**src/rtl/alu_operand_issue_pkg.sv**
```systemverilog
// -----------------------------------------------------------------------------
// alu_operand_issue_pkg
// Shared definitions for the ALU operand-issue stage:
//   - ALUOp encodings understood by the downstream combinational ALU
//   - aluop_legal(): legality test for a 3-bit ALUOp code
//   - issue FSM state encoding
// No ports (package).
// -----------------------------------------------------------------------------
package alu_operand_issue_pkg;

    localparam int XLEN = 32;
    localparam int AW   = 5;

    localparam logic [2:0] ALU_ADDU    = 3'b000;
    localparam logic [2:0] ALU_SUBU    = 3'b001;
    localparam logic [2:0] ALU_AND     = 3'b010;
    localparam logic [2:0] ALU_OR      = 3'b011;
    localparam logic [2:0] ALU_L_RIGHT = 3'b100;
    localparam logic [2:0] ALU_S_RIGHT = 3'b101;

    typedef enum logic {
        ST_IDLE = 1'b0,
        ST_EXEC = 1'b1
    } state_e;

    // Legal codes are 000 through 101; 110 and 111 are illegal.
    function automatic logic aluop_legal(input logic [2:0] op);
        return (op <= ALU_S_RIGHT);
    endfunction

endpackage

```
**src/rtl/alu_operand_issue_grf.sv**
```systemverilog
// -----------------------------------------------------------------------------
// alu_operand_issue_grf
// General register file: NREG x 32 bits, $0 hardwired to zero.
// Ports:
//   clk, reset_n          clock, asynchronous active-low reset (regs -> RST_VAL)
//   rs_addr/rs_data       async read port A
//   rt_addr/rt_data       async read port B
//   dbg_addr/dbg_data     async debug read port
//   we/wa/wd              synchronous write port (writes to $0 ignored)
// -----------------------------------------------------------------------------
module alu_operand_issue_grf
    import alu_operand_issue_pkg::*;
#(
    parameter int              NREG    = 32,
    parameter logic [XLEN-1:0] RST_VAL = 32'h0
) (
    input  logic            clk,
    input  logic            reset_n,
    input  logic [AW-1:0]   rs_addr,
    output logic [XLEN-1:0] rs_data,
    input  logic [AW-1:0]   rt_addr,
    output logic [XLEN-1:0] rt_data,
    input  logic [AW-1:0]   dbg_addr,
    output logic [XLEN-1:0] dbg_data,
    input  logic            we,
    input  logic [AW-1:0]   wa,
    input  logic [XLEN-1:0] wd
);

    // Every GPR needs an asynchronous reset value, so storage is plain flops.
    logic [XLEN-1:0] regs [NREG];

    assign regs[0] = '0;

    generate
        for (genvar gi = 1; gi < NREG; gi++) begin : g_reg
            logic [XLEN-1:0] r_q;
            always_ff @(posedge clk or negedge reset_n) begin
                if (!reset_n) begin
                    r_q <= RST_VAL;
                end else if (we && (wa == AW'(gi))) begin
                    r_q <= wd;
                end
            end
            assign regs[gi] = r_q;
        end
    endgenerate

    // Addresses beyond NREG read as zero.
    assign rs_data  = (32'(rs_addr)  < NREG) ? regs[rs_addr]  : '0;
    assign rt_data  = (32'(rt_addr)  < NREG) ? regs[rt_addr]  : '0;
    assign dbg_data = (32'(dbg_addr) < NREG) ? regs[dbg_addr] : '0;

endmodule

```
**src/rtl/alu_operand_issue.sv**
```systemverilog
// -----------------------------------------------------------------------------
// alu_operand_issue
// Operand-issue stage in front of a combinational ALU. Accepts one request per
// handshake, reads rs/rt (or the immediate) from the GPR file, drives
// registered A/B/ALUOp to the ALU, then writes the ALU result C back to rd on
// the following edge. Illegal ALUOps (110/111) are issued but never written
// back and set the sticky op_err flag.
// Ports:
//   clk, reset_n                      clock, asynchronous active-low reset
//   req_valid/req_ready               request handshake
//   req_rs/rt/rd/op/use_imm/imm       request fields
//   alu_a/alu_b/alu_op (out), alu_c   ALU interface
//   wb_valid/wb_addr/wb_data          write-back observation
//   op_err                            sticky illegal-op flag
//   dbg_addr/dbg_data                 combinational GPR debug read
// Build option: ALU_ISSUE_BYPASS_EN -- accept in EXEC (1 op/cycle) and forward
//   alu_c to operands that depend on the op currently executing.
// -----------------------------------------------------------------------------
module alu_operand_issue
    import alu_operand_issue_pkg::*;
#(
    parameter int              NREG    = 32,
    parameter logic [XLEN-1:0] RST_VAL = 32'h0
) (
    input  logic            clk,
    input  logic            reset_n,
    input  logic            req_valid,
    output logic            req_ready,
    input  logic [AW-1:0]   req_rs,
    input  logic [AW-1:0]   req_rt,
    input  logic [AW-1:0]   req_rd,
    input  logic [2:0]      req_op,
    input  logic            req_use_imm,
    input  logic [XLEN-1:0] req_imm,
    output logic [XLEN-1:0] alu_a,
    output logic [XLEN-1:0] alu_b,
    output logic [2:0]      alu_op,
    input  logic [XLEN-1:0] alu_c,
    output logic            wb_valid,
    output logic [AW-1:0]   wb_addr,
    output logic [XLEN-1:0] wb_data,
    output logic            op_err,
    input  logic [AW-1:0]   dbg_addr,
    output logic [XLEN-1:0] dbg_data
);

    state_e          state_q;
    logic [AW-1:0]   rd_q;
    logic            legal_q;
    logic [XLEN-1:0] alu_a_q;
    logic [XLEN-1:0] alu_b_q;
    logic [2:0]      alu_op_q;
    logic            op_err_q;

    logic [XLEN-1:0] rs_data;
    logic [XLEN-1:0] rt_data;
    logic [XLEN-1:0] a_d;
    logic [XLEN-1:0] rt_val;
    logic [XLEN-1:0] b_d;
    logic            in_exec;
    logic            accept;

    assign in_exec = (state_q == ST_EXEC);

`ifdef ALU_ISSUE_BYPASS_EN
    // The GPR read still returns the pre-write value while the executing op's
    // result sits on alu_c, so dependent operands take it from there.
    logic fwd_ok;
    assign req_ready = 1'b1;
    assign fwd_ok    = in_exec && legal_q && (rd_q != '0);
    assign a_d       = (fwd_ok && (req_rs == rd_q)) ? alu_c : rs_data;
    assign rt_val    = (fwd_ok && !req_use_imm && (req_rt == rd_q)) ? alu_c : rt_data;
`else
    assign req_ready = !in_exec;
    assign a_d       = rs_data;
    assign rt_val    = rt_data;
`endif

    assign accept = req_valid && req_ready;
    assign b_d    = req_use_imm ? req_imm : rt_val;

    assign wb_valid = in_exec && legal_q;
    assign wb_addr  = rd_q;
    assign wb_data  = alu_c;

    assign alu_a  = alu_a_q;
    assign alu_b  = alu_b_q;
    assign alu_op = alu_op_q;
    assign op_err = op_err_q;

    alu_operand_issue_grf #(
        .NREG    (NREG),
        .RST_VAL (RST_VAL)
    ) u_grf (
        .clk      (clk),
        .reset_n  (reset_n),
        .rs_addr  (req_rs),
        .rs_data  (rs_data),
        .rt_addr  (req_rt),
        .rt_data  (rt_data),
        .dbg_addr (dbg_addr),
        .dbg_data (dbg_data),
        .we       (wb_valid),
        .wa       (rd_q),
        .wd       (alu_c)
    );

    always_ff @(posedge clk or negedge reset_n) begin
        if (!reset_n) begin
            state_q  <= ST_IDLE;
            rd_q     <= '0;
            legal_q  <= 1'b0;
            alu_a_q  <= '0;
            alu_b_q  <= '0;
            alu_op_q <= 3'b000;
            op_err_q <= 1'b0;
        end else begin
            // Illegal op is flagged at the edge that would have written it back.
            if (in_exec && !legal_q) begin
                op_err_q <= 1'b1;
            end
            if (accept) begin
                alu_a_q  <= a_d;
                alu_b_q  <= b_d;
                alu_op_q <= req_op;
                rd_q     <= req_rd;
                legal_q  <= aluop_legal(req_op);
                state_q  <= ST_EXEC;
            end else begin
                state_q  <= ST_IDLE;
            end
        end
    end

endmodule

```
**config.mk**
```make
export PLATFORM = asap7
export DESIGN_NAME = alu_operand_issue
export DESIGN_NICKNAME = d
export VERILOG_FILES = /design/src/rtl/alu_operand_issue_pkg.sv /design/src/rtl/alu_operand_issue_grf.sv /design/src/rtl/alu_operand_issue.sv
export SDC_FILE = /design/constraint.sdc
export NUM_CORES = 2
export LEC_CHECK = 0
export ABC_AREA = 0
export BUFFER_PORTS_ARGS = -buffer_cell BUFx4_ASAP7_75t_R
export CORE_UTILIZATION = 45
export CORNER = BC
export CTS_CLUSTER_DIAMETER = 20
export DETAILED_ROUTE_END_ITERATION = 12
export HOLD_SLACK_MARGIN = 2.0
export PLACE_DENSITY_LB_ADDON = 0.15
export SYNTH_ARGS = -nofsm -noshare
export SYNTH_HDL_FRONTEND = slang
export SYNTH_SLANG_ARGS = --single-unit
```
**constraint.sdc**
```tcl
# times in ps, capacitances in fF
create_clock -name clk -period 530 [get_ports clk]
set_input_delay 159 -clock clk [delete_from_list [all_inputs] [get_ports clk]]
set_output_delay 159 -clock clk [all_outputs]
set_load 3 [all_outputs]
```
# --- Word-level counts from Yosys, hierarchy flattened ---
# Index checks and enable logic that the tools add are counted.
# Widths: inputs -> output; s select.
word_totals:
  inputBits: 91
  elab_cells: 123
  register_bits: 1067
  out_inout_bits: 139
op_classes:
  n_mux: 11
  magnitude_cmp: 4
  bitwise: 3
  n_reduce_logical: 36
  eq_ne: 31
op_table:
  columns: ["op", "count"]
  rows:
  - ["$bmux 32 s5", 3]
  - ["$mux 32", 7]
  - ["$eq 5x5->1 const B", 16]
  - ["$eq 5x4->1 const B", 8]
  - ["$logic_and 1x1->1", 34]
  - ["$eq 5x3->1 const B", 4]
  - ["$ge 6x6->1 const B", 3]
  - ["$not 5->6", 3]
  - ["$eq 5x2->1 const B", 2]
  - ["$eq 5x1->1 const B", 1]
  - ["$le 3x3->1 const B", 1]
  - ["$logic_not 1->1", 2]
  - ["$mux 1", 1]

# --- Logic depth before layout (Yosys ltp) ---
depth:
  ltp_word: 5
  mapped_depth: 10
  depth_no_buf: 6

# --- Cells and area by module ---
# Synthesis repeated with hierarchy kept, for this count alone.
hier_totals:
  cells_unflattened: 8840
  area_unflattened_um2: 1135.724
modules_own_cells:
  columns: ["module", "seq_area_each_um2", "cells_each", "area_each_um2", "instances"]
  rows:
  - ["alu_operand_issue_grf", 376.047, 8417, 1080.145, 1]
  - ["alu_operand_issue", 28.431, 423, 55.579, 1]

# --- Worst setup path after synthesis ---
# No wires, ideal clock.
synth_path:
  path_kind: "input to output"
  start: "in dbg_addr[0]"
  end: "out dbg_data[2]"
  n_path_buf: 4
  path_stages: 9
  required_ps: 371.0
  arrival_ps: 326.1
  setup_slack_ps: 44.9
  path_cell_list: "BUFx3 BUFx4f BUFx3 BUFx2 OA211x2 AO21x1 OA21x2 AO21x1 AO21x1"
synth_via:
  elab_chain_len: 4
synth_lines:
  columns: ["item", "line", "rtl"]
  rows:
  - ["from (decl)", "alu_operand_issue.sv:43", "input logic [AW-1:0] dbg_addr,"]
  - ["$not 5->6 (implied by the code)", "alu_operand_issue_grf.sv:52", "assign dbg_data = (32'(dbg_addr) < NREG) ? regs[dbg_addr] : '0;"]
  - ["$bmux 32 s5", "alu_operand_issue_grf.sv:52", null]
  - ["$mux 32 (implied by the code) (2 in series)", "alu_operand_issue_grf.sv:52", null]
  - ["to (decl)", "alu_operand_issue.sv:44", "output logic [XLEN-1:0] dbg_data"]
# Every way passes these cells. The select of a mux whose other input is x is not followed.

# --- Worst setup path after layout ---
layout_path:
  start: "in dbg_addr[0]"
  end: "out dbg_data[28]"
# Same word-level chain as after synthesis.

==> results.sh <==
export IMPL_outcome="complete, but fails checks"
export IMPL_overflow=0
export IMPL_synth_flop_cell="DFFASRHQNx1"
export IMPL_slowest_stage="OA211x2"
export IMPL_postSynthAreaPerCell_um2=0.124
export IMPL_dieArea_mm2=0.00273
export IMPL_ios=230
export IMPL_end_kind="output port"
export IMPL_yosys_warnings=1
export IMPL_vias=97200
export IMPL_port_buffers=229
export IMPL_synthCells=9131
export IMPL_wirelength_mm=40.9
export IMPL_htreeDepth=2
export IMPL_power_mw=11.7
export IMPL_place_hpwl_mm=26.2
export IMPL_r2r_start="in_exec"
export IMPL_num_rows=185
export IMPL_cp_data_arrival_time_ps=388
export IMPL_hp_class="register to register"
export IMPL_final_cells=10600
export IMPL_slowest_delay_ps=39
export IMPL_hold_viol_final=0
export IMPL_cts_clk_slew_worst_paths_ps=13
export IMPL_grt_pass1_wl_mm=55.5
export IMPL_crit_type="input port to output port"
export IMPL_leakage_nw=675
export IMPL_cts_hold_buf=0
export IMPL_ant_nets=0
export IMPL_drt_iter0_markers=3166
export IMPL_grt_max_degree=73
export IMPL_slew_headroom_pct=-3.29
export IMPL_drt_first_pass_iters=6
export IMPL_grt_pass1_vias=78700
export IMPL_synth_seq_cells=1067
export IMPL_fmaxAchievable_mhz=1830
export IMPL_power_density_mw_per_mm2=9490
export IMPL_finalNetCount=10000
export IMPL_clock_latency_ps=86
export IMPL_max_cap_violations=0
export IMPL_wl_per_cell_um=3.88
export IMPL_cts_tree="built"
export IMPL_slew_viol_final=11
export IMPL_synthArstFlopShare_pct=100
export IMPL_yosys_area_top_type="DFFASRHQNx1"
export IMPL_drive_gt1_share_pct=27.7
export IMPL_synth_cell_types=32
export IMPL_start_util_pct=45.3
export IMPL_place_congestion=0.608
export IMPL_crit_fanout=30
export IMPL_regArea_um2=404
export IMPL_clock_sinks=1067
export IMPL_viasPerCell=9.21
export IMPL_root_buffer="BUFx16f"
export IMPL_irDropWorstVdd_mv=5.69
export IMPL_tightest_slew_ps=331
export IMPL_setup_slack_ps=-16.5
export IMPL_synth_area_mm2=0.00113
export IMPL_hp_start="alu_b[20]"
export IMPL_core_area_mm2=0.00251
export IMPL_multi_input_area_um2=626
export IMPL_dp_cells=10400
export IMPL_synth_top_cell_area_share_pct=35.7
export IMPL_setup_violations=31
export IMPL_cp_start_kind="input port"
export IMPL_clock_path_buffers=3
export IMPL_crit_path_cell_trace="BUFx16f -> BUFx6f -> BUFx6f -> BUFx10 -> OA211x2 -> AO21x1 -> AO221x1 -> AND3x1 -> AO21x2 -> BUFx6f"
export IMPL_cts_buffers_inserted=60
export IMPL_drc=0
export IMPL_diodes=0
export IMPL_fin_skew_ps=13.9
export IMPL_grtUsageTotal_pct=17.2
export IMPL_fillCellCount=13400
export IMPL_die_h_um=52.2
export IMPL_worstPathRequired_ps=371
export IMPL_violations="max-slew violations, negative setup slack"
export IMPL_critPathLaunch="dbg_addr[0]"
export IMPL_min_period_ps=547
export IMPL_area_growth_synth_to_final_pct=8.89
export IMPL_synthTopCellsByArea="DFFASRHQNx1, AO21x1, OA211x2"
export IMPL_yosysSeqAreaShare_pct=35.7
export IMPL_min_period_over_period_pct=103
export IMPL_die_width_um=52.2
export IMPL_grt_setup_unrepaired="true"
export IMPL_r2r_slack_ps=149
export IMPL_crit_top_cell="BUFx6f"
cells by family (layout without fill, tap and decap cells):
logic type	Yosys count	in the layout	share of synthesized area, %
simple gates	2826	2826	21.9
buf+inv	1640	1437	9.22
other cells	1	1067	0.00386
compound gates	3597	3597	33.3
flops	1067	1067	35.7
per-layer routing:
| metal | global-route usage [%] | part of all wire, % | wire length [µm] |
|---|---|---|---|
| M2 | 40.3 | 33 | 13400 |
| M3 | 33.9 | 47 | 19100 |
| M4 | 5.84 | 16 | 6650 |
| M5 | 4.35 | 4.1 | 1670 |
| M6 | 0.161 | 0.15 | 61 |
| M7 | 0 | 0 | 0 |
Yosys cell counts (14+ instances only):
master / n
AO21x1: 1670
NAND2x1: 1125
OA211x2: 1073
DFFASRHQNx1: 1067
NOR2x1: 1046
BUFx2: 804
INVx1: 649
OA21x2: 402
AND2x2: 266
OR3x1: 175
BUFx3: 147
AO221x1: 137
AND3x1: 103
OR2x2: 86
OAI21x1: 74
OAI22x1: 68
AOI21x1: 59
OA22x2: 32
OA33x2: 32
BUFx4f: 26
AOI211x1: 18
OA221x2: 18
OA31x2: 14
OR4x1: 14
path summary, 6_finish.rpt:
path | endpoint | cells after the start
worst max-delay path | dbg_data[28] | 10
worst min-delay path | alu_b[20] | 1
worst max register to register | u_grf.g_reg[24].r_q[8] | 7
worst min register to register | alu_b[20] | 1
max in group asynchronous | u_grf.g_reg[15].r_q[0] | 2
min in group asynchronous | u_grf.g_reg[31].r_q[2] | 1
final cells by class:
| type | count | area share [%] |
|---|---|---|
| multi-input cells | 6423 | 50.7 |
| inverters | 654 | 2.36 |
| repair buffers | 676 | 6.51 |
| flip-flops and latches | 1067 | 32.7 |
| clock inverters | 21 | 0.149 |
| well taps | 557 | 1.31 |
| clock buffers | 85 | 2.45 |
| tie cells | 1067 | 3.78 |
| repair inverters | 1 | 0.00944 |
registers in the layout, summed over array words and instances, names as in the netlist:
| name | cells |
|---|---|
| alu_op | 3 |
| alu_a | 32 |
| wb_addr | 5 |
| op_err | 1 |
| alu_b | 32 |
| legal_q | 1 |
| u_grf.g.r_q | 992 |
| in_exec | 1 |
power breakdown:
| part | internal (mW) | switching, mW |
|---|---|---|
| Clock | 1.73 | 1.18 |
| Sequential | 3.42 | 0.992 |
| Combinational | 2.36 | 2.04 |
through the flow:
stage / setup TNS (ps) / hold WS [ps] / instance area [µm²] / setup slack [ps] / util, %
2_1_floorplan: 0 / 37.3 / 1180 / 44.9 / -
3_3_place_gp: -645 / 38.5 / 1190 / -30.0 / 47.5
3_5_place_dp: -650 / 38.7 / 1190 / -31.9 / 47.5
4_1_cts: -51.8 / 38.9 / 1230 / -6.43 / 49.1
5_1_grt: -274 / 39.4 / 1240 / -18.4 / 49.3
6_report: -180 / 38.9 / 1240 / -16.5 / 49.3
worst max-delay path: cells and delay by family:
family          cells  cell delay, ps
buf+inv             5              80
compound gates      4             100
simple gates        1              13
what timing repair did:
| action | in CTS | in global routing |
|---|---|---|
| setup endpoints to repair | 32 | 32 |
| gates resized for setup | 144 | 56 |
| setup buffers | 17 | 15 |
| gates cloned | 12 | 7 |
| hold endpoints to repair | 0 | 0 |
| pin swaps | 40 | 25 |
placed cells by master, fill, tap and decap left out, types with 86 or more instances in the layout:
cell         instances
OA21x2             402
BUFx6f             167
OR3x1              175
BUFx3              248
TIEHIx1           1067
AND3x1              92
NOR2x1            1045
NAND2x1           1121
AO21x1            1647
AO221x1            137
DFFASRHQNx1       1067
BUFx4              200
OA211x2           1073
OR2x2               86
AND2x2             265
INVx1              639
Note: power is estimated with default switching activity, not from simulation.
